<file path="config.mk">
export PLATFORM = ihp-sg13g2
export DESIGN_NAME = com_bus_rr_arbiter_flat
export DESIGN_NICKNAME = d
export VERILOG_FILES = /design/src/rtl/com_bus_rr_arbiter_pkg.sv /design/src/rtl/com_bus_rr_arbiter_if.sv /design/src/rtl/com_bus_rr_arbiter_rr_pick.sv /design/src/rtl/com_bus_rr_arbiter.sv /design/src/flat_wrapper.sv
export SDC_FILE = /design/constraint.sdc
export NUM_CORES = 1
export LEC_CHECK = 0
export BUFFER_PORTS_ARGS = -buffer_cell sg13g2_buf_2
export CORE_MARGIN = 25
export CORE_UTILIZATION = 30
export CTS_CLUSTER_DIAMETER = 150
export DETAILED_ROUTE_END_ITERATION = 10
export GPL_TIMING_DRIVEN = 0
export PLACE_DENSITY = 0.52
export SLEW_MARGIN = 10
export SYNTH_ARGS = -nofsm -noshare
export SYNTH_HDL_FRONTEND = slang
export SYNTH_SLANG_ARGS = --single-unit
export TNS_END_PERCENT = 100
</file>
<file path="constraint.sdc">
create_clock -name clk -period 3.6 [get_ports clk]
set_input_delay 0.54 -clock clk [delete_from_list [all_inputs] [get_ports clk]]
set_output_delay 0.54 -clock clk [all_outputs]
set_load 0.1 [all_outputs]
</file>
<file path="src/rtl/com_bus_rr_arbiter_pkg.sv">
// com_bus_arb_pkg: shared types and helpers for the coherence bus arbiter.
//   arb_state_t  - arbiter FSM states
//   gnt_class_t  - owner class reported on Gnt_class
//   clog2_min1   - index width that never collapses to zero bits
package com_bus_arb_pkg;

    typedef enum logic [1:0] {IDLE, OWN, TURN} arb_state_t;

    typedef enum logic [1:0] {NONE, PROC, SNOOP, MEM} gnt_class_t;

    function automatic int clog2_min1(input int n);
        return (n < 2) ? 1 : $clog2(n);
    endfunction

endpackage

</file>
<file path="src/rtl/com_bus_rr_arbiter_if.sv">
// com_bus_rr_arbiter_if: request/grant/status bundle of the coherence bus arbiter.
//   Com_Bus_Req_proc/snoop, Mem_snoop_req  - level requests from cores, snoopers, memory
//   Com_Bus_Gnt_proc/snoop, Mem_snoop_gnt  - registered one-hot grants
//   Bus_busy, Gnt_class, Gnt_idx, Preempt  - owner status
//   modport master: requester side; modport slave: arbiter side
interface com_bus_rr_arbiter_if
    import com_bus_arb_pkg::*;
#(
    parameter int NUM_PROC  = 8,
    parameter int NUM_SNOOP = 4
);
    localparam int IW = clog2_min1(NUM_PROC > NUM_SNOOP ? NUM_PROC : NUM_SNOOP);

    logic [NUM_PROC-1:0]  Com_Bus_Req_proc;
    logic [NUM_SNOOP-1:0] Com_Bus_Req_snoop;
    logic                 Mem_snoop_req;
    logic [NUM_PROC-1:0]  Com_Bus_Gnt_proc;
    logic [NUM_SNOOP-1:0] Com_Bus_Gnt_snoop;
    logic                 Mem_snoop_gnt;
    logic                 Bus_busy;
    logic [1:0]           Gnt_class;
    logic [IW-1:0]        Gnt_idx;
    logic                 Preempt;

    modport master (
        output Com_Bus_Req_proc, Com_Bus_Req_snoop, Mem_snoop_req,
        input  Com_Bus_Gnt_proc, Com_Bus_Gnt_snoop, Mem_snoop_gnt,
        input  Bus_busy, Gnt_class, Gnt_idx, Preempt
    );

    modport slave (
        input  Com_Bus_Req_proc, Com_Bus_Req_snoop, Mem_snoop_req,
        output Com_Bus_Gnt_proc, Com_Bus_Gnt_snoop, Mem_snoop_gnt,
        output Bus_busy, Gnt_class, Gnt_idx, Preempt
    );

endinterface

</file>
<file path="src/rtl/com_bus_rr_arbiter_rr_pick.sv">
// rr_pick: round-robin winner selection for one requester class.
//   clk, rst  - clock, asynchronous active-high reset (pointer to N-1)
//   req       - level requests of the class
//   advance   - load the pointer with adv_idx (last winner of the class)
//   any       - at least one request is high
//   winner    - one-hot winner, searched from pointer+1 with wrap
//   win_idx   - binary index of winner
module rr_pick
    import com_bus_arb_pkg::*;
#(
    parameter int  N  = 4,
    localparam int IW = clog2_min1(N)
) (
    input  logic          clk,
    input  logic          rst,
    input  logic [N-1:0]  req,
    input  logic          advance,
    input  logic [IW-1:0] adv_idx,
    output logic          any,
    output logic [N-1:0]  winner,
    output logic [IW-1:0] win_idx
);
    logic [IW-1:0] ptr;
    logic [IW-1:0] k;

    always_ff @(posedge clk or posedge rst)
        if (rst)
            ptr <= IW'(N - 1);
        else if (advance)
            ptr <= adv_idx;

    // Scan from farthest to nearest so the slot closest after ptr overwrites the rest.
    always_comb begin
        win_idx = '0;
        k = '0;
        for (int i = N; i >= 1; i--) begin
            k = IW'((int'(ptr) + i) % N);
            if (req[k])
                win_idx = k;
        end
    end

    assign any    = |req;
    assign winner = any ? N'(1) << win_idx : '0;

endmodule

</file>
<file path="src/rtl/com_bus_rr_arbiter.sv">
// com_bus_rr_arbiter: round-robin owner arbiter for the shared coherence bus.
//   clk, rst  - clock, asynchronous active-high reset
//   bus       - slave modport: proc/snoop/mem requests in, registered grants
//               and owner status (Bus_busy, Gnt_class, Gnt_idx, Preempt) out
// Priority snoop > mem > proc, round-robin inside snoop and proc classes.
// Processor owners lose the bus after MAX_HOLD cycles when anyone else waits.
// Every ownership is followed by one turnaround cycle with all grants low.
module com_bus_rr_arbiter
    import com_bus_arb_pkg::*;
#(
    parameter int NUM_PROC  = 8,
    parameter int NUM_SNOOP = 4,
    parameter int MAX_HOLD  = 64
) (
    input logic                 clk,
    input logic                 rst,
    com_bus_rr_arbiter_if.slave bus
);
    localparam int PW = clog2_min1(NUM_PROC);
    localparam int SW = clog2_min1(NUM_SNOOP);
    localparam int IW = clog2_min1(NUM_PROC > NUM_SNOOP ? NUM_PROC : NUM_SNOOP);
    localparam int HW = $clog2(MAX_HOLD + 1);

    arb_state_t           state_q, state_n;
    gnt_class_t           cls_q, cls_n;
    logic [NUM_PROC-1:0]  gnt_proc_q, gnt_proc_n;
    logic [NUM_SNOOP-1:0] gnt_snoop_q, gnt_snoop_n;
    logic                 gnt_mem_q, gnt_mem_n;
    logic [IW-1:0]        idx_q, idx_n;
    logic [HW-1:0]        hold_q, hold_n, hold_inc;
    logic                 pre_q, pre_n;
    logic                 p_any, s_any;
    logic [NUM_PROC-1:0]  p_win;
    logic [NUM_SNOOP-1:0] s_win;
    logic [PW-1:0]        p_idx, adv_proc_idx;
    logic [SW-1:0]        s_idx;
    logic                 adv_proc, adv_snoop;
    logic                 own_req, others, preempt_hit;

    rr_pick #(.N(NUM_PROC)) u_proc_pick (
        .clk     (clk),
        .rst     (rst),
        .req     (bus.Com_Bus_Req_proc),
        .advance (adv_proc),
        .adv_idx (adv_proc_idx),
        .any     (p_any),
        .winner  (p_win),
        .win_idx (p_idx)
    );

    rr_pick #(.N(NUM_SNOOP)) u_snoop_pick (
        .clk     (clk),
        .rst     (rst),
        .req     (bus.Com_Bus_Req_snoop),
        .advance (adv_snoop),
        .adv_idx (s_idx),
        .any     (s_any),
        .winner  (s_win),
        .win_idx (s_idx)
    );

    // Grants are one-hot, so masking requests with them isolates the owner.
    assign own_req     = |{bus.Com_Bus_Req_proc & gnt_proc_q, bus.Com_Bus_Req_snoop & gnt_snoop_q, bus.Mem_snoop_req & gnt_mem_q};
    assign others      = |{bus.Com_Bus_Req_proc & ~gnt_proc_q, bus.Com_Bus_Req_snoop & ~gnt_snoop_q, bus.Mem_snoop_req & ~gnt_mem_q};
    assign hold_inc    = (hold_q == HW'(MAX_HOLD)) ? hold_q : hold_q + 1'b1;
    assign preempt_hit = (cls_q == PROC) && (hold_inc == HW'(MAX_HOLD)) && others;

    always_comb begin
        state_n      = state_q;
        cls_n        = cls_q;
        gnt_proc_n   = gnt_proc_q;
        gnt_snoop_n  = gnt_snoop_q;
        gnt_mem_n    = gnt_mem_q;
        idx_n        = idx_q;
        hold_n       = hold_q;
        pre_n        = 1'b0;
        adv_proc     = 1'b0;
        adv_snoop    = 1'b0;
        adv_proc_idx = p_idx;
        unique case (state_q)
            IDLE: begin
                hold_n = '0;
                if (s_any) begin
                    gnt_snoop_n = s_win;
                    cls_n       = SNOOP;
                    idx_n       = IW'(s_idx);
                    adv_snoop   = 1'b1;
                    state_n     = OWN;
                end else if (bus.Mem_snoop_req) begin
                    gnt_mem_n = 1'b1;
                    cls_n     = MEM;
                    idx_n     = '0;
                    state_n   = OWN;
                end else if (p_any) begin
                    gnt_proc_n = p_win;
                    cls_n      = PROC;
                    idx_n      = IW'(p_idx);
                    adv_proc   = 1'b1;
                    state_n    = OWN;
                end
            end
            OWN: begin
                hold_n = hold_inc;
                if (!own_req || preempt_hit) begin
                    gnt_proc_n  = '0;
                    gnt_snoop_n = '0;
                    gnt_mem_n   = 1'b0;
                    cls_n       = NONE;
                    idx_n       = '0;
                    state_n     = TURN;
                    // Owner still requesting here means the hold limit revoked it;
                    // pin the proc pointer on it so the search resumes past it.
                    pre_n        = own_req;
                    adv_proc     = own_req;
                    adv_proc_idx = PW'(idx_q);
                end
            end
            TURN: state_n = IDLE;
            default: state_n = IDLE;
        endcase
    end

    always_ff @(posedge clk or posedge rst)
        if (rst) begin
            state_q     <= IDLE;
            cls_q       <= NONE;
            gnt_proc_q  <= '0;
            gnt_snoop_q <= '0;
            gnt_mem_q   <= 1'b0;
            idx_q       <= '0;
            hold_q      <= '0;
            pre_q       <= 1'b0;
        end else begin
            state_q     <= state_n;
            cls_q       <= cls_n;
            gnt_proc_q  <= gnt_proc_n;
            gnt_snoop_q <= gnt_snoop_n;
            gnt_mem_q   <= gnt_mem_n;
            idx_q       <= idx_n;
            hold_q      <= hold_n;
            pre_q       <= pre_n;
        end

    assign bus.Com_Bus_Gnt_proc  = gnt_proc_q;
    assign bus.Com_Bus_Gnt_snoop = gnt_snoop_q;
    assign bus.Mem_snoop_gnt     = gnt_mem_q;
    assign bus.Bus_busy          = |{gnt_proc_q, gnt_snoop_q, gnt_mem_q};
    assign bus.Gnt_class         = cls_q;
    assign bus.Gnt_idx           = idx_q;
    assign bus.Preempt           = pre_q;

    assert property (@(posedge clk) disable iff (rst) $onehot0({gnt_proc_q, gnt_snoop_q, gnt_mem_q}));

endmodule

</file>
<file path="src/flat_wrapper.sv">
// flat-port wrapper written by rule: the top's interface ports become plain ports
module com_bus_rr_arbiter_flat import com_bus_arb_pkg::*;
#(
    parameter int NUM_PROC  = 8,
    parameter int NUM_SNOOP = 4,
    parameter int MAX_HOLD  = 64
)
  (clk, rst, bus_Com_Bus_Req_proc, bus_Com_Bus_Req_snoop, bus_Mem_snoop_req, bus_Com_Bus_Gnt_proc, bus_Com_Bus_Gnt_snoop, bus_Mem_snoop_gnt, bus_Bus_busy, bus_Gnt_class, bus_Gnt_idx, bus_Preempt);
  com_bus_rr_arbiter_if #(.NUM_PROC(NUM_PROC), .NUM_SNOOP(NUM_SNOOP)) bus_i ();
  input logic clk;
  input logic rst;
  input wire logic [$bits(bus_i.Com_Bus_Req_proc)-1:0] bus_Com_Bus_Req_proc;
  input wire logic [$bits(bus_i.Com_Bus_Req_snoop)-1:0] bus_Com_Bus_Req_snoop;
  input wire logic [$bits(bus_i.Mem_snoop_req)-1:0] bus_Mem_snoop_req;
  output wire logic [$bits(bus_i.Com_Bus_Gnt_proc)-1:0] bus_Com_Bus_Gnt_proc;
  output wire logic [$bits(bus_i.Com_Bus_Gnt_snoop)-1:0] bus_Com_Bus_Gnt_snoop;
  output wire logic [$bits(bus_i.Mem_snoop_gnt)-1:0] bus_Mem_snoop_gnt;
  output wire logic [$bits(bus_i.Bus_busy)-1:0] bus_Bus_busy;
  output wire logic [$bits(bus_i.Gnt_class)-1:0] bus_Gnt_class;
  output wire logic [$bits(bus_i.Gnt_idx)-1:0] bus_Gnt_idx;
  output wire logic [$bits(bus_i.Preempt)-1:0] bus_Preempt;
  assign bus_i.Com_Bus_Req_proc = bus_Com_Bus_Req_proc;
  assign bus_i.Com_Bus_Req_snoop = bus_Com_Bus_Req_snoop;
  assign bus_i.Mem_snoop_req = bus_Mem_snoop_req;
  assign bus_Com_Bus_Gnt_proc = bus_i.Com_Bus_Gnt_proc;
  assign bus_Com_Bus_Gnt_snoop = bus_i.Com_Bus_Gnt_snoop;
  assign bus_Mem_snoop_gnt = bus_i.Mem_snoop_gnt;
  assign bus_Bus_busy = bus_i.Bus_busy;
  assign bus_Gnt_class = bus_i.Gnt_class;
  assign bus_Gnt_idx = bus_i.Gnt_idx;
  assign bus_Preempt = bus_i.Preempt;
  com_bus_rr_arbiter #(.NUM_PROC(NUM_PROC), .NUM_SNOOP(NUM_SNOOP), .MAX_HOLD(MAX_HOLD)) u_core (.clk(clk), .rst(rst), .bus(bus_i));
endmodule
</file>
[Word-level counts from Yosys, hierarchy flattened]
Index checks and enable logic that the tools add are counted.
W data, S select, Z words.
Storage, ports and cells
  flip-flop bits (word level): 33
  input bits: 15
  word-level logic and storage cells: 147
Operators by class
  add/subtract/negate cells: 13
  order comparisons: 12
  eq/ne operators: 11
  shifts and indexed selects: 2
  muxes and demuxes: 74
  bitwise gates (word level): 9
  reductions and logical operators: 16
Operators with widths (count)
  $mux W3: 14
  $reduce_or A13 Y1: 3
  $lt A3 B4 Y1 const B: 8
  $mux W8: 4
  $bmux W1 S3: 8
  $mux W1: 22
  $mux W2: 11
  $and A8 B8 Y8: 2
  $pmux W8 S2: 1
  $eq A7 B7 Y1 const B: 2
  $pmux W7 S2: 1
  $add A3 B3 Y3 const B: 4
  $lt A2 B3 Y1 const B: 4
  $ne A2 B2 Y1 const B: 5
  $and A4 B4 Y4: 2
  $bmux W1 S2: 4
  $mux W4: 2
  $not A8 Y8: 1
  $pmux W2 S2: 2
  $pmux W4 S2: 1
  $reduce_or A8 Y1: 1
  $shl A1 B3 Y8 const A: 1
  $add A7 B1 Y7 const B: 1
  $mux W7: 1
  other kinds (23): 32

[Depth between registers and ports, before layout]
Gate-level depths: netlist of the first run.
  word-level depth: 16
  depth in mapped cells: 12

[Cells and area by module]
Synthesis of the first run repeated with hierarchy kept, for this count alone.
Second synthesis, totals
  cells, all modules: 404
  area, all modules: 5469.7 µm²
Modules (own cells, without submodules)
  com_bus_rr_arbiter: times used 1, cells each 193, area each 2831.7 µm²
  rr_pick at u_core.u_proc_pick: times used 1, cells each 175, area each 2204.3 µm²
  rr_pick at u_core.u_snoop_pick: times used 1, cells each 36, area each 433.6 µm²

[Least setup slack after synthesis of the first run]
No wires, ideal clock.
  kind: flip-flop to output port
  start: register u_core.gnt_proc_q[5] (netlist: u_core.bus.Com_Bus_Gnt_proc[5])
  end: output port bus_Bus_busy
  data arrival time: 1.678 ns
  required time: 3.060 ns
  setup slack: 1.382 ns
  cell stages (with the launch flop): 4
  buffers on the path: 0
  path through: dfrbpq_1 > or4_1 > nor4_1 > nand4_1
Between the ends
  cells in the longest elaborated chain, start to end: 1
RTL lines
  from (decl): line com_bus_rr_arbiter.sv:26  | logic [NUM_PROC-1:0] gnt_proc_q, gnt_proc_n;
  from (signal assigned): line com_bus_rr_arbiter.sv:136  | gnt_proc_q <= gnt_proc_n;
  $reduce_or A13 Y1: line com_bus_rr_arbiter.sv:147  | assign bus.Bus_busy = |{gnt_proc_q, gnt_snoop_q, gnt_mem_q};
  to (decl): line flat_wrapper.sv:18  | output wire logic [$bits(bus_i.Bus_busy)-1:0] bus_Bus_busy;
No other way between the ends.

[Worst setup path after layout of the first run]
  start: register u_core.u_proc_pick.ptr[1]
  end: register u_core.gnt_proc_q[4] (netlist: u_core.bus.Com_Bus_Gnt_proc[4])
Between the ends
  cells in the longest elaborated chain, start to end: 16
  elaborated cells on any way between the ends: 37
  classes of those cells: add/sub: 8; shift: 1; mux: 28
RTL lines
  from (decl): line com_bus_rr_arbiter_rr_pick.sv:23  | logic [IW-1:0] ptr;
  from (signal assigned): line com_bus_rr_arbiter_rr_pick.sv:28  | ptr <= IW'(N - 1);
  from (signal assigned): line com_bus_rr_arbiter_rr_pick.sv:30  | ptr <= adv_idx;
  $add A3 B1 Y3: line com_bus_rr_arbiter_rr_pick.sv:37  | k = IW'((int'(ptr) + i) % N);
  $bmux W1 S3: line com_bus_rr_arbiter_rr_pick.sv:38  | if (req[k])
  $mux W1 (not written as such): line com_bus_rr_arbiter_rr_pick.sv:38
  $mux W3 (7 in series): line com_bus_rr_arbiter_rr_pick.sv:38
  $mux W3 *: line com_bus_rr_arbiter_rr_pick.sv:38
  $shl A1 B3 Y8 *: line com_bus_rr_arbiter_rr_pick.sv:44  | assign winner = any ? N'(1) << win_idx : '0;
  $mux W8 *: line com_bus_rr_arbiter.sv:94  | end else if (p_any) begin
  $mux W8 *: line com_bus_rr_arbiter.sv:89  | end else if (bus.Mem_snoop_req) begin
  $mux W8 *: line com_bus_rr_arbiter.sv:83  | if (s_any) begin
  $pmux W8 S2 *: line com_bus_rr_arbiter.sv:80  | unique case (state_q)
Mark *: on every way between the ends. The rest lies on a longest branch, timed or not. The select of a mux whose other input is x is not followed.
A chain may end at the register's enable or synchronous reset.

==> results.toml, run 1 <==
[status]
outcome = "finished clean"

[grt]
grt.metal3_usage_pct = 8.39
grt.busiest_layer = "Metal2"
grt_pass1_wl_um = 21600
grt_use_metal2_pct = 14.4
grt_pass1_vias = 3172
grt_util_metal4_pct = 0
grt-ovfl-total = 0
track_usage_pct = 5.52
antenna_found_initial = 0
grt_start_max_net_pins = 9

[cts]
numCtsBuffers = 9
cts.sinks = 33
cts_resized = 0
cts_max_level = 3
clk_latency_ps = 220
cts_root_buffer = "buf_4"
clk_pin_slew_ps = 40
postCtsSetupBuffers = 0
cts_hold_buffers = 0
clockBufferDepth = 2
cts_tree = "built"

[die]
start_util_pct = 31.2
rows = 35
num_io_pins = 35
fp.dieArea_mm2 = 0.0350
num_tap_cells = 0
chipWidth_um = 187
coreArea_mm2 = 0.0180
die-height_um = 187

[logic_synthesis]
ys_types = 40
avgSynthCellArea_um2 = 14.6
seq_area_frac_synth_pct = 28.7
yosys_warnings = 1
synth-seq-cells = 33
post_synth_instance_area_mm2 = 0.00563
syn_nets = 402
synth_cells = 387

[pwr]
p_leak_nw = 759
pwr-share-seq_pct = 27.7
clkPwrFrac_pct = 7.5
p_int_mw = 1.43
finalPower_mw = 2.55
sw_frac_of_total_pct = 43.8
p_sw_mw = 1.11
ir_worst_vdd_v = 0.00356
comb_power_share_pct = 64.8
p_per_area_mw_per_mm2 = 406

[cells_and_area]
area_delta_synth_final_pct = 11.2
diodes = 0
num-fill-cells = 1227
post-route-util_pct = 34.7
fin_cells = 459
drive_gt1_share_pct = 18.7
nets = 469

[route]
drtPass1Iterations = 4
wire_per_inst_um = 30.2
drt_wl_total_um = 13900
vias_per_cell = 6.86
drt.antenna.violating_nets = 0
vias = 3147
drc = 0
drt-initial-drc-count = 202

[timing]
post-route-min-period_ps = 2410
timing.final.crit_share_pct = 66.9
fin_skew_ps = 4.21
setup_viol = 0
maxSlewHeadroom_pct = 87.9
rsz0062_at_grt = "false"
slew_viol_final = 0
maxClockFrequency_mhz = 415
finalHoldViolations = 0
drv_fanout = 0
worst_slew_pin_slew_ps = 303
fin_setup_tns_ps = 0

[worst_setup_path]
cp.required_ps = 3690
r2r_cells = 12
crit_type = "reg2reg"
worstPathArrival_ps = 2500
cp-start-kind = "flip-flop"
end_kind = "flip-flop"
path_max_fanout = 8

[place]
dpl.hpwl_um = 11200
place.gp.congestion = 0.495
dp_cells = 443
portBuffers = 30

[min_path]
hold_class = "reg2reg"
holdPathStages = 2

[flow_run]
cap_violations = 0
==> metrics by stage <==
| step | setup WS (ps) | instance area (µm²) | hold WS [ps] |
|---|---|---|---|
| 2_1_floorplan | 1380 | 5630 | 280 |
| 3_3_place_gp | 1510 | 5910 | 303 |
| 3_5_place_dp | 1260 | 6090 | 297 |
| 4_1_cts | 1240 | 6260 | 307 |
| 5_1_grt | 1030 | 6260 | 336 |
| 6_report | 1190 | 6260 | 303 |
==> critical path: stages, from the launching register on <==
cell	delay, ps
dfrbpq_1	230
buf_16	100
buf_1	240
buf_16	150
buf_1	240
mux4_1	380
mux2_1	190
inv_2	50
o21ai_1	60
a22oi_1	200
and2_2	190
nand3b_1	150
o21ai_1	110
==> layout by cell type, fill, tap and decap left out, types with 6 or more instances in the layout <==
cell and n:
a22oi_1 17, inv_1 31, a221oi_1 7, nor2b_1 16
nand4_1 6, nand3_1 10, buf_1 34, nand2_1 36
nor3_1 9, mux2_1 13, buf_4 15, a21o_1 11
nor4_1 10, buf_8 8, dfrbpq_1 33, o21ai_1 52
buf_2 40, nor2_1 17, nand2b_1 9, mux2_2 7
a21oi_1 27, mux4_1 11
==> power groups by stage <==
stage | combinational [mW] | sequential (mW) | clock (mW)
2_1_floorplan | 1.13 | 0.851 | 0
3_3_place_gp | 1.60 | 0.713 | 0
3_5_place_dp | 1.63 | 0.714 | 0
4_1_cts | 1.64 | 0.707 | 0.195
5_1_grt | 1.77 | 0.716 | 0.214
6_report | 1.65 | 0.706 | 0.191
==> routing by layer <==
layer / wire, µm / share of wire, %
Metal5: 0 / 0
Metal4: 440 / 3.2
Metal3: 5950 / 43
Metal2: 7490 / 54
==> synthesized netlist by cell type, drive strengths merged <==
cell type	count	share of area, %
a21o	11	2.5
a21oi	29	4.9
a221oi	7	1.8
a22oi	17	3.3
and2	7	1.2
and3	1	0.23
and4	2	0.52
buf	35	10
dfrbpq	33	29
inv	28	2.9
mux2	20	6.7
mux4	11	7.4
nand2	38	5.0
nand2b	9	1.4
nand3	10	1.6
nand3b	5	1.1
nand4	6	1.2
nor2	18	2.4
nor2b	17	2.8
nor3	9	1.4
nor4	10	1.9
o21ai	52	8.4
or2	4	0.64
or3	2	0.48
or4	2	0.52
xnor2	3	0.77
xor2	1	0.26
==> worst paths after layout <==
path	to	startpoint	slack [ps]
max	u_core.bus.Com_Bus_Gnt_proc[4]$_DFFE_PP0P_	u_core.u_proc_pick.ptr[1]$_DFFE_PP1P_	1190
min	u_core.bus.Gnt_idx[0]$_DFFE_PP0P_	u_core.bus.Gnt_idx[0]$_DFFE_PP0P_	300
max reg2reg	u_core.bus.Com_Bus_Gnt_proc[4]$_DFFE_PP0P_	u_core.u_proc_pick.ptr[1]$_DFFE_PP1P_	1190
min reg2reg	u_core.bus.Gnt_idx[0]$_DFFE_PP0P_	u_core.bus.Gnt_idx[0]$_DFFE_PP0P_	300
max in group asynchronous	u_core.u_proc_pick.ptr[2]$_DFFE_PP1P_	rst	2530
min in group asynchronous	u_core.bus.Gnt_idx[1]$_DFFE_PP0P_	rst	770
==> registers in the layout, indices dropped and copies added, names as in the netlist <==
signal,flops
u_core.u_proc_pick.ptr,3
u_core.bus.Mem_snoop_gnt,1
u_core.u_snoop_pick.ptr,2
u_core.bus.Com_Bus_Gnt_snoop,4
u_core.bus.Gnt_idx,3
u_core.bus.Gnt_class,2
u_core.hold_q,7
u_core.state_q,2
u_core.bus.Preempt,1
u_core.bus.Com_Bus_Gnt_proc,8
==> final cells by class <==
type | instances | area [µm²] | area share, %
plain buffers | 35 | 561 | 8.95
clock buffers | 9 | 131 | 2.09
clock inverters | 7 | 38.1 | 0.608
inverters | 28 | 163 | 2.61
multi-input cells | 291 | 3290 | 52.6
flip-flops and latches | 33 | 1620 | 25.8
repair buffers | 56 | 461 | 7.36
==> kinds of logic after synthesis <==
| logic type | Yosys count | share of synthesized area, % |
|---|---|---|
| simple gates | 140 | 22.5 |
| xor+xnor | 4 | 1.03 |
| mux | 31 | 14.1 |
| flops | 33 | 28.7 |
| compound gates | 116 | 20.8 |
| buf+inv | 63 | 12.9 |
(Power assumes the default switching activity.)
==> run 2: changes to the inputs <==
--- a/config.mk
+++ b/config.mk
@@ -5,13 +5,14 @@
 export SDC_FILE = /design/constraint.sdc
 export NUM_CORES = 1
 export LEC_CHECK = 0
+export ABC_AREA = 1
 export BUFFER_PORTS_ARGS = -buffer_cell sg13g2_buf_2
 export CORE_MARGIN = 25
 export CORE_UTILIZATION = 30
 export CTS_CLUSTER_DIAMETER = 150
 export DETAILED_ROUTE_END_ITERATION = 10
 export GPL_TIMING_DRIVEN = 0
-export PLACE_DENSITY = 0.52
+export PLACE_DENSITY = 0.54
 export SLEW_MARGIN = 10
 export SYNTH_ARGS = -nofsm -noshare
 export SYNTH_HDL_FRONTEND = slang
==> constraint.sdc (replaced) <==
create_clock -name clk -period 2 [get_ports clk]
set_input_delay 0.3 -clock clk [delete_from_list [all_inputs] [get_ports clk]]
set_output_delay 0.3 -clock clk [all_outputs]
set_load 0.1 [all_outputs]
==> results.toml, run 2 <==
[pwr]
ir_worst_vdd_v = 0.0104
p_leak_nw = 622
p_per_area_mw_per_mm2 = 788

[cells_and_area]
largest_reg_flops = 8
fin_cells = 457
most-common-layout-cells = "107 x nand2_1, 56 x inv_1, 45 x nor2_1, 40 x nand3_1, 38 x buf_2"
area_delta_synth_final_pct = 11.8
drive_gt1_share_pct = 14.0
diodes = 0
nets = 467
layout_commonest_cell = "nand2_1"

[timing]
maxSlewHeadroom_pct = 88.7
timing.final.crit_share_pct = 88.6
maxClockFrequency_mhz = 564
finalHoldViolations = 0
post-route-min-period_ps = 1770
fin_setup_tns_ps = 0
setup_viol = 0
rsz0062_at_grt = "false"
fin_skew_ps = 5.06
slew_viol_final = 0
worst_slew_pin_slew_ps = 284
drv_fanout = 0

[die]
coreArea_mm2 = 0.0150
num_tap_cells = 0
num_io_pins = 35
die-height_um = 174
chipWidth_um = 174
rows = 32
fp.dieArea_mm2 = 0.0304
start_util_pct = 31.0

[logic_synthesis]
synth_comb_area_leader = "simple AND/OR/NAND/NOR gates"
yosys_warnings = 1
synth.area.top_cells = "dfrbpq_1 35%, nand2_1 17%, nand3_1 7.8%"
synthXorXnorAreaFrac_pct = 3.44
synth-seq-cells = 33
seq_area_frac_synth_pct = 34.8
synth_cells = 398
synth.most_common_cell = "nand2_1"
synth_commonest_cells = "107 x nand2_1, 50 x inv_1, 45 x nor2_1, 40 x nand3_1, 33 x dfrbpq_1"
synth_compound_area_share_pct = 11.0
post_synth_instance_area_mm2 = 0.00465
synthMuxAreaShare_pct = 0
avgSynthCellArea_um2 = 11.7
ys_types = 30
synth_area_leader_cell = "dfrbpq_1"
synthSimpleGateAreaFrac_pct = 42.6
synth_top_area_share_pct = 34.8
syn_nets = 413
ys.flop_type = "dfrbpq_1"

[cts]
numCtsBuffers = 9
cts_root_buffer = "buf_4"
cts.sinks = 33
cts_tree = "built"
clockBufferDepth = 2
clk_latency_ps = 230
postCtsSetupBuffers = 0
clk_pin_slew_ps = 40
cts_max_level = 3

[grt]
grt_pass1_vias = 2703
grt_pass1_wl_um = 16900
track_usage_pct = 4.82
antenna_found_initial = 0
grt-ovfl-total = 0
grt_start_max_net_pins = 9

[route]
wl_metal2_um = 5500
drtPass1Iterations = 4
drt.antenna.violating_nets = 0
vias_per_cell = 5.75
drt-initial-drc-count = 116
wire_per_inst_um = 23.2
drt_wl_total_um = 10600
metal4WireLength_um = 175
drc = 0
metal3_length_um = 4910
vias = 2627

[worst_setup_path]
path_max_fanout = 8
end_kind = "flip-flop"
worstPathArrival_ps = 1880
cp.required_ps = 2110
crit_type = "reg2reg"
cp-start-kind = "flip-flop"

[place]
portBuffers = 34
dp_cells = 441
dpl.hpwl_um = 8710
place.gp.congestion = 0.513

[flow_run]
cap_violations = 0

[status]
outcome = "finished clean"

[min_path]
hold_class = "reg2reg"
run 2: cell count changes in the layout (fill, tap and decap cells not counted), sizes merged, moves of 11 or more:
cell   previous run  this run
nand2            38       113
buf             100        60
nor2b            17         6
a22oi            17         1
nor2             18        47
inv              35        59
mux2             20         0
o21ai            52        26
nand3            10        40
mux4             11         0
run 2: cell families (layout without fill, tap and decap cells):
| logic type | count (synthesis) | count (layout) |
|---|---|---|
| AO/OA/AOI/OAI | 54 | 54 |
| AND/OR/NAND/NOR | 240 | 240 |
| flip-flops | 33 | 33 |
| XOR/XNOR | 11 | 11 |
| buffers and inverters | 60 | 119 |
run 2: layout make-up:
type	count	area [µm²]
clock inverters	7	38.1
repair buffers	43	377
flip-flops and latches	33	1620
fillers	1041	9790
clock buffers	9	131
inverters	52	288
multi-input cells	305	2650
plain buffers	8	94.3
run 2: where the power goes:
part           total [mW]  internal, mW  switching, mW
Sequential           1.24          1.15         0.0968
Clock               0.344         0.175          0.168
Combinational        2.50         0.784           1.72
Total                4.09          2.11           1.98
run 2: worst max-delay path, cell delays in order, from the launching register on:
cell and delay (ps):
dfrbpq_1 190, buf_8 90, buf_8 70, buf_2 120, nand2_1 110, xnor2_1 160, nor2b_2 170, nor2_1 40
nor2_1 70, o21ai_1 70, nand2b_1 40, nand2_1 50, nand2_1 50, nand2_2 70, a21oi_1 170, nand3_1 150
nand2_1 50
run 2: routing by layer:
| metal | global-route usage [%] | part of all wire (%) |
|---|---|---|
| Metal5 | 0 | 0 |
| Metal4 | 0 | 1.7 |
| Metal3 | 8.00 | 46 |
| Metal2 | 11.7 | 52 |
run 2: repair_timing:
action,CTS,global route
resized for setup,0,3
endpoints found under the setup margin,0,5
hold buffers,0,0
run 2: final timing paths:
check                                                           start                                         end  slack [ps]  cells after the start
worst min-delay path                     u_core.hold_q[3]$_DFFE_PP0P_                u_core.hold_q[3]$_DFFE_PP0P_         290                      2
max in group asynchronous                                         rst         u_core.bus.Gnt_class[1]$_DFFE_PP0P_        1250                      4
worst max register to register  u_core.u_proc_pick.ptr[0]$_DFFE_PP1P_  u_core.bus.Com_Bus_Gnt_proc[2]$_DFFE_PP0P_         230                     16
min in group asynchronous                                         rst                u_core.hold_q[6]$_DFFE_PP0P_         460                      3
worst min register to register           u_core.hold_q[3]$_DFFE_PP0P_                u_core.hold_q[3]$_DFFE_PP0P_         290                      2
worst max-delay path            u_core.u_proc_pick.ptr[0]$_DFFE_PP1P_  u_core.bus.Com_Bus_Gnt_proc[2]$_DFFE_PP0P_         230                     16
run 2: through the flow:
stage                     setup WS (ps)  utilization [%]  area, µm²  hold slack, ps  total power [mW]
final                               228             34.7       5190             289              4.09
after global placement              301             33.1       4960             281              3.70
after floorplan                     189                -       4650             268              3.19
after CTS                           155             34.6       5190             297              4.10
after detailed placement            165             33.5       5020             285              3.75
after global routing               60.8             34.7       5190             329              4.44
